File: config.mk
export PLATFORM = asap7
export DESIGN_NAME = spi_master_flat
export DESIGN_NICKNAME = d
export VERILOG_FILES = /design/src/rtl/spi_master_pkg.sv /design/src/rtl/spi_master_if.sv /design/src/rtl/spi_master_clk_gen.sv /design/src/rtl/spi_master.sv /design/src/flat_wrapper.sv
export SDC_FILE = /design/constraint.sdc
export NUM_CORES = 1
export LEC_CHECK = 0
export ABC_AREA = 1
export BUFFER_PORTS_ARGS = -buffer_cell BUFx2_ASAP7_75t_R
export CAP_MARGIN = 20
export CORE_ASPECT_RATIO = 0.7
export CORE_MARGIN = 2.5
export CORE_UTILIZATION = 50
export CORNER = TC
export CTS_BUF_LIST = BUFx4_ASAP7_75t_R
export CTS_CLUSTER_SIZE = 20
export DETAILED_ROUTE_END_ITERATION = 8
export PLACE_DENSITY_LB_ADDON = 0.05
export SYNTH_ARGS = -nofsm -noshare
export SYNTH_HDL_FRONTEND = slang
export SYNTH_SLANG_ARGS = --single-unit
File: constraint.sdc
# times in ps, capacitances in fF
create_clock -name clk -period 360 [get_ports clk]
set_clock_uncertainty 15 [all_clocks]
set_input_delay 54 -clock clk [delete_from_list [all_inputs] [get_ports clk]]
set_output_delay 54 -clock clk [all_outputs]
set_load 1 [all_outputs]
File: src/rtl/spi_master_pkg.sv
// Shared types for the SPI master: FSM state encoding, SPI mode
// constants ({cpol,cpha}) and a helper selecting the sampling edge.
package spi_master_pkg;

    typedef enum logic [1:0] {
        ST_IDLE = 2'd0,
        ST_LEAD = 2'd1,
        ST_XFER = 2'd2,
        ST_TAIL = 2'd3
    } state_t;

    localparam logic [1:0] MODE0 = 2'b00;
    localparam logic [1:0] MODE1 = 2'b01;
    localparam logic [1:0] MODE2 = 2'b10;
    localparam logic [1:0] MODE3 = 2'b11;

    // CPHA=0 samples on the leading edge, CPHA=1 on the trailing one.
    function automatic logic sample_now(input logic cpha,
                                        input logic lead,
                                        input logic trail);
        return cpha ? trail : lead;
    endfunction

endpackage

File: src/rtl/spi_master_if.sv
// Bus + pin bundle of the SPI master. master: the spi_master side;
// slave: the CPU bus / pin environment that drives it.
interface spi_master_if #(
    parameter int DWIDTH = 8,
    parameter int DIV_W  = 8,
    parameter int NUM_SS = 1,
    parameter int SS_W   = 1
);
    logic              cs;
    logic              rd;
    logic              wr;
    logic [DWIDTH-1:0] din;
    logic              cpol;
    logic              cpha;
    logic [DIV_W-1:0]  div;
    logic [SS_W-1:0]   ss_sel;
    logic [DWIDTH-1:0] dout;
    logic              busy;
    logic              done;
    logic              miso;
    logic              mosi;
    logic              sclk;
    logic [NUM_SS-1:0] ss_n;

    modport master (
        input  cs, rd, wr, din, cpol, cpha, div, ss_sel, miso,
        output dout, busy, done, mosi, sclk, ss_n
    );

    modport slave (
        output cs, rd, wr, din, cpol, cpha, div, ss_sel, miso,
        input  dout, busy, done, mosi, sclk, ss_n
    );
endinterface

File: src/rtl/spi_master_clk_gen.sv
// SCLK generator: DIV_W down-counter ticking every (div+1) clks, sclk
// toggle, lead/trail strobes and edge count. Ports: i_load (latch
// div/cpol), i_run (counting), i_xfer (toggle enable), o_* strobes.
module spi_master_clk_gen #(
    parameter int DWIDTH = 8,
    parameter int DIV_W  = 8,
    parameter int EW     = $clog2(2*DWIDTH)
) (
    input  logic             clk,
    input  logic             rst,
    input  logic             i_load,
    input  logic [DIV_W-1:0] i_div,
    input  logic             i_cpol,
    input  logic             i_run,
    input  logic             i_xfer,
    output logic             o_tick,
    output logic             o_lead_stb,
    output logic             o_trail_stb,
    output logic [EW-1:0]    o_edge_cnt,
    output logic             o_sclk
);
    logic [DIV_W-1:0] r_cnt;
    logic [DIV_W-1:0] r_div;
    logic             r_sclk;
    logic [EW-1:0]    r_edge;
    logic             w_tick;

    assign w_tick = i_run && (r_cnt == '0);

    always_ff @(posedge clk) begin
        if (rst) begin
            r_cnt  <= '0;
            r_div  <= '0;
            r_sclk <= 1'b0;
            r_edge <= '0;
        end else if (i_load) begin
            r_cnt  <= i_div;
            r_div  <= i_div;
            r_sclk <= i_cpol;
            r_edge <= '0;
        end else if (i_run) begin
            if (w_tick) begin
                r_cnt <= r_div;
                if (i_xfer) begin
                    r_sclk <= ~r_sclk;
                    r_edge <= r_edge + 1'b1;
                end
            end else begin
                r_cnt <= r_cnt - 1'b1;
            end
        end
    end

    // Even edges leave the idle level, odd edges return to it.
    assign o_tick      = w_tick;
    assign o_lead_stb  = w_tick && i_xfer && !r_edge[0];
    assign o_trail_stb = w_tick && i_xfer && r_edge[0];
    assign o_edge_cnt  = r_edge;
    assign o_sclk      = r_sclk;
endmodule

File: src/rtl/spi_master.sv
// Parametrised SPI master: FSM, tx/rx shift registers, bus handshake.
// Ports: clk, rst (sync, active high), bus (spi_master_if.master).
module spi_master
    import spi_master_pkg::*;
#(
    parameter int DWIDTH    = 8,
    parameter int DIV_W     = 8,
    parameter int NUM_SS    = 1,
    parameter int SS_W      = 1,
    parameter int LSB_FIRST = 0
) (
    input logic          clk,
    input logic          rst,
    spi_master_if.master bus
);
    localparam int EW = $clog2(2*DWIDTH);

    state_t            r_state;
    state_t            w_state_nxt;
    logic [DWIDTH-1:0] r_tx;
    logic [DWIDTH-1:0] r_rx;
    logic [DWIDTH-1:0] r_dout;
    logic              r_cpha;
    logic              r_mosi;
    logic              r_done;
    logic [NUM_SS-1:0] r_ss_n;
    logic [NUM_SS-1:0] w_ss_dec;
    logic [DWIDTH-1:0] w_tx_sh;
    logic [DWIDTH-1:0] w_rx_in;
    logic              w_din_first;
    logic              w_tx_first;
    logic              w_sh_first;
    logic              w_start;
    logic              w_clear;
    logic              w_finish;
    logic              w_tick;
    logic              w_lead;
    logic              w_trail;
    logic              w_last;
    logic              w_sclk;
    logic [EW-1:0]     w_edge;

    spi_master_clk_gen #(
        .DWIDTH (DWIDTH),
        .DIV_W  (DIV_W)
    ) u_clk_gen (
        .clk         (clk),
        .rst         (rst),
        .i_load      (w_start),
        .i_div       (bus.div),
        .i_cpol      (bus.cpol),
        .i_run       (r_state != ST_IDLE),
        .i_xfer      (r_state == ST_XFER),
        .o_tick      (w_tick),
        .o_lead_stb  (w_lead),
        .o_trail_stb (w_trail),
        .o_edge_cnt  (w_edge),
        .o_sclk      (w_sclk)
    );

    assign w_start  = bus.cs && bus.wr && !bus.rd
                      && (r_state == ST_IDLE);
    assign w_clear  = bus.cs && bus.rd && !bus.wr;
    assign w_last   = w_trail && (w_edge == EW'(2*DWIDTH-1));
    assign w_finish = (r_state == ST_TAIL) && w_tick;

    always_comb begin
        w_ss_dec = '1;
        for (int i = 0; i < NUM_SS; i++) begin
            w_ss_dec[i] = (bus.ss_sel != SS_W'(i));
        end
    end

    // Same bit order for both directions.
    always_comb begin
        if (LSB_FIRST != 0) begin
            w_tx_sh     = r_tx >> 1;
            w_rx_in     = {bus.miso, r_rx[DWIDTH-1:1]};
            w_din_first = bus.din[0];
            w_tx_first  = r_tx[0];
            w_sh_first  = r_tx[1];
        end else begin
            w_tx_sh     = r_tx << 1;
            w_rx_in     = {r_rx[DWIDTH-2:0], bus.miso};
            w_din_first = bus.din[DWIDTH-1];
            w_tx_first  = r_tx[DWIDTH-1];
            w_sh_first  = r_tx[DWIDTH-2];
        end
    end

    always_comb begin
        w_state_nxt = r_state;
        unique case (r_state)
            ST_IDLE: if (w_start) w_state_nxt = ST_LEAD;
            ST_LEAD: if (w_tick)  w_state_nxt = ST_XFER;
            ST_XFER: if (w_last)  w_state_nxt = ST_TAIL;
            ST_TAIL: if (w_tick)  w_state_nxt = ST_IDLE;
            default:              w_state_nxt = ST_IDLE;
        endcase
    end

    always_ff @(posedge clk) begin
        if (rst) r_state <= ST_IDLE;
        else     r_state <= w_state_nxt;
    end

    always_ff @(posedge clk) begin
        if (rst) begin
            r_tx   <= '0;
            r_rx   <= '0;
            r_dout <= '0;
            r_cpha <= 1'b0;
            r_mosi <= 1'b0;
            r_done <= 1'b0;
            r_ss_n <= '1;
        end else if (w_start) begin
            r_tx   <= bus.din;
            r_cpha <= bus.cpha;
            r_done <= 1'b0;
            r_ss_n <= w_ss_dec;
            if (!bus.cpha) r_mosi <= w_din_first;
        end else begin
            // CPHA=1 drives on lead; CPHA=0 drives the next bit on trail.
            if (w_lead && r_cpha) begin
                r_mosi <= w_tx_first;
                r_tx   <= w_tx_sh;
            end
            if (w_trail && !r_cpha) begin
                r_mosi <= w_sh_first;
                r_tx   <= w_tx_sh;
            end
            if (sample_now(r_cpha, w_lead, w_trail)) r_rx <= w_rx_in;
            // Completion beats a coincident read-clear.
            if (w_finish) begin
                r_ss_n <= '1;
                r_done <= 1'b1;
                r_dout <= r_rx;
            end else if (w_clear) begin
                r_done <= 1'b0;
            end
        end
    end

    assign bus.dout = r_dout;
    assign bus.busy = (r_state != ST_IDLE);
    assign bus.done = r_done;
    assign bus.mosi = r_mosi;
    assign bus.sclk = w_sclk;
    assign bus.ss_n = r_ss_n;
endmodule

File: src/flat_wrapper.sv
// flat-port wrapper written by rule: the top's interface ports become plain ports
module spi_master_flat import spi_master_pkg::*;
#(
    parameter int DWIDTH    = 8,
    parameter int DIV_W     = 8,
    parameter int NUM_SS    = 1,
    parameter int SS_W      = 1,
    parameter int LSB_FIRST = 0
)
  (clk, rst, bus_cs, bus_rd, bus_wr, bus_din, bus_cpol, bus_cpha, bus_div, bus_ss_sel, bus_miso, bus_dout, bus_busy, bus_done, bus_mosi, bus_sclk, bus_ss_n);
  spi_master_if #(.DWIDTH(DWIDTH), .DIV_W(DIV_W), .NUM_SS(NUM_SS), .SS_W(SS_W)) bus_i ();
  input logic clk;
  input logic rst;
  input wire logic [$bits(bus_i.cs)-1:0] bus_cs;
  input wire logic [$bits(bus_i.rd)-1:0] bus_rd;
  input wire logic [$bits(bus_i.wr)-1:0] bus_wr;
  input wire logic [$bits(bus_i.din)-1:0] bus_din;
  input wire logic [$bits(bus_i.cpol)-1:0] bus_cpol;
  input wire logic [$bits(bus_i.cpha)-1:0] bus_cpha;
  input wire logic [$bits(bus_i.div)-1:0] bus_div;
  input wire logic [$bits(bus_i.ss_sel)-1:0] bus_ss_sel;
  input wire logic [$bits(bus_i.miso)-1:0] bus_miso;
  output wire logic [$bits(bus_i.dout)-1:0] bus_dout;
  output wire logic [$bits(bus_i.busy)-1:0] bus_busy;
  output wire logic [$bits(bus_i.done)-1:0] bus_done;
  output wire logic [$bits(bus_i.mosi)-1:0] bus_mosi;
  output wire logic [$bits(bus_i.sclk)-1:0] bus_sclk;
  output wire logic [$bits(bus_i.ss_n)-1:0] bus_ss_n;
  assign bus_i.cs = bus_cs;
  assign bus_i.rd = bus_rd;
  assign bus_i.wr = bus_wr;
  assign bus_i.din = bus_din;
  assign bus_i.cpol = bus_cpol;
  assign bus_i.cpha = bus_cpha;
  assign bus_i.div = bus_div;
  assign bus_i.ss_sel = bus_ss_sel;
  assign bus_i.miso = bus_miso;
  assign bus_dout = bus_i.dout;
  assign bus_busy = bus_i.busy;
  assign bus_done = bus_i.done;
  assign bus_mosi = bus_i.mosi;
  assign bus_sclk = bus_i.sclk;
  assign bus_ss_n = bus_i.ss_n;
  spi_master #(.DWIDTH(DWIDTH), .DIV_W(DIV_W), .NUM_SS(NUM_SS), .SS_W(SS_W), .LSB_FIRST(LSB_FIRST)) u_core (.clk(clk), .rst(rst), .bus(bus_i));
endmodule
-- After elaboration in Yosys (flattened, before gate mapping)
Index checks and enable logic that the tools add are counted.
- shift operators: 0
- equality and inequality tests: 9
- div/mod/pow operators: 0
- multiply operators: 0
- magnitude comparators: 0
- $add $sub $neg: 2
- bitwise logic cells: 2
- reduce and logical (&&, ||, !) cells: 33
- muxes and demuxes: 24
- operator list (kind ; count):
    two-way mux 8 bit ; 6
    logical AND 1 bit ; 13
    two-way mux 1 bit ; 13
    nonzero test 2 bit ; 6
    zero test 8 bit ; 1
    two-way mux 2 bit ; 4
    inequality test 2 bit, second input constant ; 4
    one-hot mux 2 bit (4 select lines) ; 1
    subtractor 8 x 1 -> 8 bit, second input constant ; 1
    AND reduction 2 bit ; 3
    AND reduction 3 bit ; 2
    adder 4 x 1 -> 4 bit, second input constant ; 1
    equality test 2 bit, second input constant ; 2
    equality test 4 bit, second input constant ; 1
    zero test 1 bit ; 4
    AND reduction 4 bit ; 1
    nonzero test 3 bit ; 1
    equality test 2 x 1 -> 1 bit, second input constant ; 1
    zero test 2 bit ; 1
    inequality test 2 x 1 -> 1 bit, second input constant ; 1
    inverter 1 bit ; 2
    OR reduction 2 bit ; 1
- memory bits (writable): 0
- flip-flop bits (word level): 51
- output and inout bits: 13
- ROM bits: 0
- memories kept: 0
- input bits: 25
- logic and storage cells: 82
- bits in latches: 0

-- Depth between registers and ports, before layout
Gate-level depths: netlist (run 1).
- depth after elaboration: 8
- depth in mapped cells: 10
- mapped depth without buffers: 10

-- By module
From an unflattened synthesis (run 1), not the netlist that was laid out.
- cell total of the unflattened synthesis: 326
- area total of the unflattened synthesis: 41.305 um^2
- modules (own cells, without submodules) (module ; instances ; area an instance (um^2) ; sequential area each (um^2) ; cells an instance):
    spi_master ; 1 ; 23.066 ; 8.748 ; 181
    spi_master_clk_gen ; 1 ; 18.240 ; 6.124 ; 145

-- Worst setup path before layout (run 1)
Ideal clock, no wire load.
- kind: reg-to-reg
- start: register u_core.r_state[0]
- end: register u_core.r_mosi (netlist: u_core.bus.mosi)
- data required time: 324.8 ps
- buffers on the path: 0
- path slack: 43.4 ps
- arrival time: 281.4 ps
- period minus slack after synthesis: 316.6 ps
- cell stages (with the launch flop): 11
- library setup time: 20.2 ps
- cell sequence: DFFHQNx1 > NAND2x2 > NAND3x2 > INVx4 > NAND3x2 > NOR2x2 > AOI21x1 > AOI21x1 > INVx2 > NOR2x1 > NOR2x2
- longest elaborated chain between the ends: 7
- elaborated cells on any way between the ends: 15
- classes of those cells: 2 x eq/ne; 2 x mux; 11 x reduce/logical
- ends and longest elaborated chain (element ; line ; RTL):
    from (decl) ; spi_master.sv:18 ; state_t r_state;
    from (signal assigned) ; spi_master.sv:104 ; else r_state <= w_state_nxt;
    nonzero test 2 bit * ; n/a ;
    via bus_busy ; flat_wrapper.sv:24 ; output wire logic [$bits(bus_i.busy)-1:0] bus_busy;
    logical AND 1 bit * ; spi_master_clk_gen.sv:28 ; assign w_tick = i_run && (r_cnt == '0);
    logical AND 1 bit * ; spi_master_clk_gen.sv:56, spi_master_clk_gen.sv:57 ;
    logical AND 1 bit, on equally long branches ; spi_master_clk_gen.sv:57, spi_master_clk_gen.sv:56 ;
    logical AND 1 bit, on equally long branches ; spi_master.sv:128, spi_master.sv:124 ;
    nonzero test 3 bit (no line) / two-way mux 1 bit (equally long branches) ; n/a ;
    AND reduction 2 bit (no line) / two-way mux 1 bit (equally long branches) ; n/a ;
    to (signal assigned) ; spi_master.sv:121 ; if (!bus.cpha) r_mosi <= w_din_first;
    to (signal assigned) ; spi_master.sv:125 ; r_mosi <= w_tx_first;
    to (signal assigned) ; spi_master.sv:129 ; r_mosi <= w_sh_first;
    to (decl) ; spi_master.sv:24 ; logic r_mosi;
The timed path passes the listed nets; every way through them passes the cells marked *.
A chain may end at the register's enable or synchronous reset.

-- Worst setup path after layout (run 1)
- start: register u_core.r_state[0]
- end: register u_core.r_tx[1]
- longest elaborated chain between the ends: 7
- elaborated cells on any way between the ends: 13
- classes of those cells: 1 x eq/ne; 2 x mux; 10 x reduce/logical
- ends and longest elaborated chain (element ; line ; RTL):
    nonzero test 2 bit ; spi_master.sv:52 ; .i_run (r_state != ST_IDLE),
    logical AND 1 bit ; spi_master_clk_gen.sv:28 ;
    logical AND 1 bit ; spi_master_clk_gen.sv:56, spi_master_clk_gen.sv:57 ;
    logical AND 1 bit ; spi_master_clk_gen.sv:57 ; assign o_trail_stb = w_tick && i_xfer && r_edge[0];
    logical AND 1 bit ; spi_master.sv:128 ; if (w_trail && !r_cpha) begin
    two-way mux 8 bit ; spi_master.sv:128 ;
    two-way mux 8 bit ; spi_master.sv:116 ; end else if (w_start) begin
    to (signal assigned) ; spi_master.sv:117 ; r_tx <= bus.din;
    to (signal assigned) ; spi_master.sv:126 ; r_tx <= w_tx_sh;
    to (signal assigned) ; spi_master.sv:130 ; r_tx <= w_tx_sh;
    to (decl) ; spi_master.sv:20 ; logic [DWIDTH-1:0] r_tx;
Parallel ways exist; a longest one is shown, timed or not.

==> metrics.cfg, run 1 <==
[detailed_routing]
wl_per_cell_um=1.841
drt_iter0_markers=40
ant_nets=0
drc=0
via_per_inst=6.485
num_vias=2568
first_pass_iters=4
wirelength_um=729

[worst_setup_path]
path_class=flop to flop
worst-endpoint-required_ps=391
cp.buffers_inverters=1
crit_slowest_cell=DFFHQNx1
cp_max_fo=9
cp_slowest_stage_delay_ps=77
start_kind=flop
arrival_ps=367
crit_chain=NAND2x2 -> NAND3x2 -> INVx4 -> NAND3x2 -> NOR2x2 -> AOI21x1 -> AND2x4 -> OAI21x1 -> NOR2x2
worst_path_dominant_cell_family=simple AND/OR/NAND/NOR gates
crit_path_end_kind=flop

[power_and_ir_drop]
ir_drop_uv=3457
finalPower_uw=335.5
p_per_area_mw_per_mm2=7709
leakagePower_nw=39.50

[grt]
gr-total-overflow=0
grt_pass1_wl_um=1176
gr-usage-all-layers=0.04715
grt_max_degree=24
first_global_vias=2410

[clocking]
clock_latency_ps=58
post_cts_resized=0
cts_tree=built
clkTransAtPathRegs_ps=28
h-tree-depth=2
cts-root-buf=BUFx4
cts_inserted_buffers=5
numClockSinks=51
clk_path_buf_depth=2

[floorplanning]
design.die.area_um2=192.1
die-height_um=12.37
start_util=0.5278
rows=26
dieWidth_um=15.53
pin_count=38
core_um2=73.54

[status]
status=finished clean

[yosys]
syn_nets=326
synth.most_common_cell=DFFHQNx1
ys_types=34
synthTopCellsByCount=DFFHQNx1, INVx1, NAND2x1
synth_top_area_share=0.3832
postSynthCellCount=301
synthArstFlopShare=0
netlist_area_um2=38.81
yosysWarnings=1
avgSynthCellArea_um2=0.1289
seq_area_frac_synth=0.3832
yosysTopAreaCell=DFFHQNx1
ys_ff_latch=51
synthFlopType=DFFHQNx1
synth_area_leaders=DFFHQNx1, NAND2x1, AOI21x1

[finish]
diodes=0
syn2layout_area_growth_pct=12.13
drive_gt1_frac=0.3343
fin_cells=396
nNetsFinal=368

[timing]
setup_viol=0
final.min_clock_period_ps=335.5
relSlewSlack=0.6995
tns_ps=0
finalMaxSlewViolations=0
fmax_mhz=2981
rsz0062_at_grt=false
hold_viol_final=0
period_share=0.9318
tightestPinTransition_ps=96.17

[place]
hpwlAfterDp_um=552.2
port_buffers=37
place_inst=387
gp_congestion=0.5124

[min_path]
min_path_type=input pin to flop

[run]
drv_cap=0

-- flip-flops by register name, summed over array words and instances, names as in the netlist, 2 cells and up --
register	cells
u_core.r_tx	8
u_core.u_clk_gen.r_cnt	8
u_core.r_state	2
u_core.bus.dout	8
u_core.u_clk_gen.o_edge_cnt	4
u_core.r_rx	8
u_core.u_clk_gen.r_div	8
-- metal layers --
layer  routed length, µm  vias to the layer above  track usage  share of wire
M1                     -                     1074            -              -
M2                   326                     1359       0.1139           0.45
M3                   302                      105      0.07959           0.41
M4                    62                       30      0.02050          0.085
M5                    37                        0      0.01674          0.051
M6                     0                        0            0              0
M7                     0                        -            0              0
-- worst min-delay path, cell delays in order --
cell and delay, ps:
BUFx2 15, NAND2x1 12, AOI21x1 10
-- power by group --
group | switching [mW] | leakage (nW) | internal, mW | total, mW
combinational | 0.0409 | 27.5 | 0.0324 | 0.0734
sequential | 0.00614 | 11.3 | 0.175 | 0.182
clock | 0.0530 | 0.750 | 0.0275 | 0.0805
-- metrics by stage --
| stage | setup WS (ps) | hold slack (ps) | area, µm² | util |
|---|---|---|---|---|
| CTS | 23.63 | 1.836 | 43.52 | 0.5918 |
| global placement | 29.30 | 34.84 | 42.76 | 0.5815 |
| detailed placement | 24.19 | 35.68 | 42.76 | 0.5815 |
| floorplan | 43.42 | 33.23 | 38.81 | - |
| global route | 8.263 | 0.7827 | 43.52 | 0.5918 |
| finish | 24.55 | 3.044 | 43.52 | 0.5918 |
-- layout by cell type, fill, tap and decap left out, types with 3 or more instances in the layout --
master    synthesis  routed
DFFHQNx1         51      51
INVx1            45      45
BUFx2             8      38
NAND2x1          30      30
AND3x1           23      23
OA21x2           20      20
AOI21x1          20      20
AO21x1           16      16
OAI21x1          13      13
NOR2x1           11      11
OA211x2          11      11
NOR2x2           10      10
BUFx3             2       9
AO22x1            5       5
INVx2             2       5
BUFx4             0       5
NAND2x2           4       4
OAI22x1           4       4
AND2x2            3       3
OR3x1             3       3
-- timing repair --
item / CTS / global route
setup buffers: 0 / 0
endpoints found under the hold margin: 1 / 0
hold buffers: 1 / 0
-- kinds of logic after synthesis --
logic type	count (synthesis)	share of synthesized area
simple gates	93	0.2539
compound gates	93	0.2678
flops	51	0.3832
xor+xnor	2	0.008264
buf+inv	62	0.08678
-- layout make-up --
class,count,area (µm²)
fill,433,30.02
multi-input combinational,188,20.57
sequential,51,14.87
timing repair buffer,47,3.558
inverter,50,2.318
tap,52,1.516
clock buffer,5,0.5103
clock inverter,3,0.1750
-- path summary, 6_finish.rpt --
check	depth (start not counted)	from	slack [ps]	to
worst max-delay path	9	u_core.r_state[0]	25	u_core.r_tx[1]
worst min-delay path	3	bus_din[0]	3	u_core.r_tx[0]
worst min register to register	1	u_core.u_clk_gen.r_div[4]	36	u_core.u_clk_gen.r_div[4]
worst max register to register	9	u_core.r_state[0]	25	u_core.r_tx[1]
No activity file was read; power rests on OpenSTA's default activity.
==> run 2, diff against run 1 <==
--- a/config.mk
+++ b/config.mk
@@ -15,7 +15,8 @@
 export CTS_BUF_LIST = BUFx4_ASAP7_75t_R
 export CTS_CLUSTER_SIZE = 20
 export DETAILED_ROUTE_END_ITERATION = 8
-export PLACE_DENSITY_LB_ADDON = 0.05
+export GPL_ROUTABILITY_DRIVEN = 0
+export PLACE_DENSITY = 0.71
 export SYNTH_ARGS = -nofsm -noshare
 export SYNTH_HDL_FRONTEND = slang
 export SYNTH_SLANG_ARGS = --single-unit
==> constraint.sdc (replaced) <==
# times in ps, capacitances in fF
create_clock -name clk -period 360 [get_ports clk]
set_clock_uncertainty 15 [all_clocks]
set_input_delay 36 -clock clk [delete_from_list [all_inputs] [get_ports clk]]
set_output_delay 36 -clock clk [all_outputs]
set_load 1 [all_outputs]
==> metrics.cfg, run 2 (synthesis results as in run 1) <==
[power_and_ir_drop]
leakagePower_nw=40.55  ; was 39.50 nW
p_per_area_mw_per_mm2=7720  ; was 7709 mW/mm²
finalPower_uw=343.5  ; was 335.5 µW
ir_drop_uv=4857  ; was 3457 µV

[place]
hpwlAfterDp_um=574.1  ; was 552.2 µm
port_buffers=37  ; unchanged
place_inst=386  ; was 387
dp_slack_ps=23.82  ; was 24.19 ps
placed_area_um2=42.73  ; was 42.76 µm²

[timing]
setup_ws_ps=18.44  ; was 24.55 ps
whs_ps=2.884  ; was 3.044 ps
fmax_mhz=2928  ; was 2981 MHz
rsz0062_at_grt=false  ; unchanged
finalMaxSlewViolations=0  ; unchanged
tightestPinTransition_ps=93.02  ; was 96.17 ps
relSlewSlack=0.7093  ; was 0.6995
tns_ps=0  ; unchanged
setup_viol=0  ; unchanged
period_share=0.9488  ; was 0.9318
hold_viol_final=0  ; unchanged
final.min_clock_period_ps=341.6  ; was 335.5 ps

[worst_setup_path]
r2r_end=u_core.r_tx[2]  ; was u_core.r_tx[1]
cp_slowest_stage_delay_ps=74  ; was 77 ps
rr_startpoint=u_core.u_clk_gen.r_cnt[0]  ; was u_core.r_state[0]
crit_path_end_kind=flop  ; unchanged
arrival_ps=374  ; was 367 ps
cp_max_fo=9  ; unchanged
path_class=flop to flop  ; unchanged
worst-endpoint-required_ps=393  ; was 391 ps
crit_chain=NAND2x2 -> NOR2x1 -> NAND2x2 -> NOR3x2 -> AND3x1 -> INVx2 -> AND2x4 -> OAI21x1 -> NOR2x2  ; was NAND2x2 -> NAND3x2 -> INVx4 -> NAND3x2 -> NOR2x2 -> AOI21x1 -> AND2x4 -> OAI21x1 -> NOR2x2
reg2reg_depth=9  ; unchanged
start_kind=flop  ; unchanged
worst_path_dominant_cell_family=simple AND/OR/NAND/NOR gates  ; unchanged
cpMostUsedCell=NAND2x2
rrSetupSlack_ps=18  ; was 25 ps
crit_slowest_cell=DFFHQNx1  ; unchanged
cp.buffers_inverters=1  ; unchanged

[run]
drv_cap=0  ; unchanged

[grt]
grt_max_degree=24  ; unchanged
first_global_vias=2436  ; was 2410
gr-total-overflow=0  ; unchanged
grt_pass1_wl_um=1215  ; was 1176 µm
gr-usage-all-layers=0.04839  ; was 0.04715

[finish]
nFillCells=390  ; was 433
syn2layout_area_growth_pct=14.65  ; was 12.13%
nNetsFinal=380  ; was 368
register_area_um2=14.87  ; unchanged
multi_input_area_um2=20.57  ; unchanged
drive_gt1_frac=0.3567  ; was 0.3343
fin_cells=408  ; was 396
final_util=0.6051  ; was 0.5918
final_cell_mix=BUFx2, DFFHQNx1, INVx1  ; was DFFHQNx1, INVx1, BUFx2
diodes=0  ; unchanged
stdcell_area_um2=44.50  ; was 43.52 µm²

[clocking]
cts-root-buf=BUFx4  ; unchanged
clkTransAtPathRegs_ps=31  ; was 28 ps
cts_tree=built  ; unchanged
postCtsSetupRepairBufs=0  ; unchanged
clock_latency_ps=60  ; was 58 ps
clk_path_buf_depth=2  ; unchanged
post_cts_resized=0  ; unchanged
numClockSinks=51  ; unchanged
h-tree-depth=2  ; unchanged
cts_inserted_buffers=5  ; unchanged

[min_path]
min_path_type=input pin to flop  ; unchanged
min_from=bus_div[1]  ; was bus_din[0]
hold-path-cell-count=4  ; was 3
hold_end=u_core.u_clk_gen.r_div[1]  ; was u_core.r_tx[0]

[detailed_routing]
via_per_inst=6.593  ; was 6.485
drc=0  ; unchanged
num_vias=2690  ; was 2568
wirelength_um=760  ; was 729 µm
first_pass_iters=4  ; unchanged
drt_iter0_markers=59  ; was 40
ant_nets=0  ; unchanged
wl_per_cell_um=1.863  ; was 1.841 µm

[floorplanning]
dieWidth_um=15.53  ; unchanged
rows=26  ; unchanged
core_um2=73.54  ; unchanged
design.die.area_um2=192.1  ; unchanged
die-height_um=12.37  ; unchanged
start_util=0.5278  ; unchanged
pin_count=38  ; unchanged

[status]
status=finished clean  ; unchanged

run 2: cell count changes in the layout (fill, tap and decap cells not counted), sizes merged:
| cell | change |
|---|---|
| BUF | +12 |
run 2: worst max path at each step:
| stage | from | endpoint | cells after the start |
|---|---|---|---|
| floorplan | u_core.r_state[0] | u_core.bus.mosi | 10 |
| global placement | u_core.u_clk_gen.r_cnt[0] | u_core.r_tx[3] | 9 |
| detailed placement | u_core.u_clk_gen.r_cnt[0] | u_core.r_tx[3] | 9 |
| CTS | u_core.u_clk_gen.r_cnt[0] | u_core.r_tx[3] | 9 |
| global route | u_core.u_clk_gen.r_cnt[0] | u_core.r_tx[3] | 9 |
| finish | u_core.u_clk_gen.r_cnt[0] | u_core.r_tx[2] | 9 |
run 2: worst reg2reg max path, delay by kind of cell (launching register included):
family	cells	stage delay (ps)
and+or+nand+nor	7	198
DFF	1	74
buffers and inverters	1	22
AOI/OAI and AO/OA	1	20
run 2: metal layers:
layer	wire length, µm	global-route usage
M5	30	0.01419
M3	316	0.07959
M2	341	0.1206
M6	0	0
M4	71	0.02231
M7	0	0
run 2: layout make-up:
type,count,area share
multi-input cells,188,0.4623
repair buffers,59,0.1006
clock buffers,5,0.01147
well taps,52,0.03408
inverters,50,0.05210
clock inverters,3,0.005242
flip-flops and latches,51,0.3342
run 2: timing repair:
action / in CTS / in global routing
hold endpoints to repair: 12 / 1
hold buffers: 13 / 1
endpoints found under the setup margin: 0 / 0
run 2: power by group:
group	internal, mW	total (mW)	leakage (nW)	switching [mW]
clock network	0.0291	0.0858	0.853	0.0567
registers	0.175	0.182	11.3	0.00634
logic	0.0341	0.0761	28.4	0.0420
total	0.239	0.344	40.6	0.105
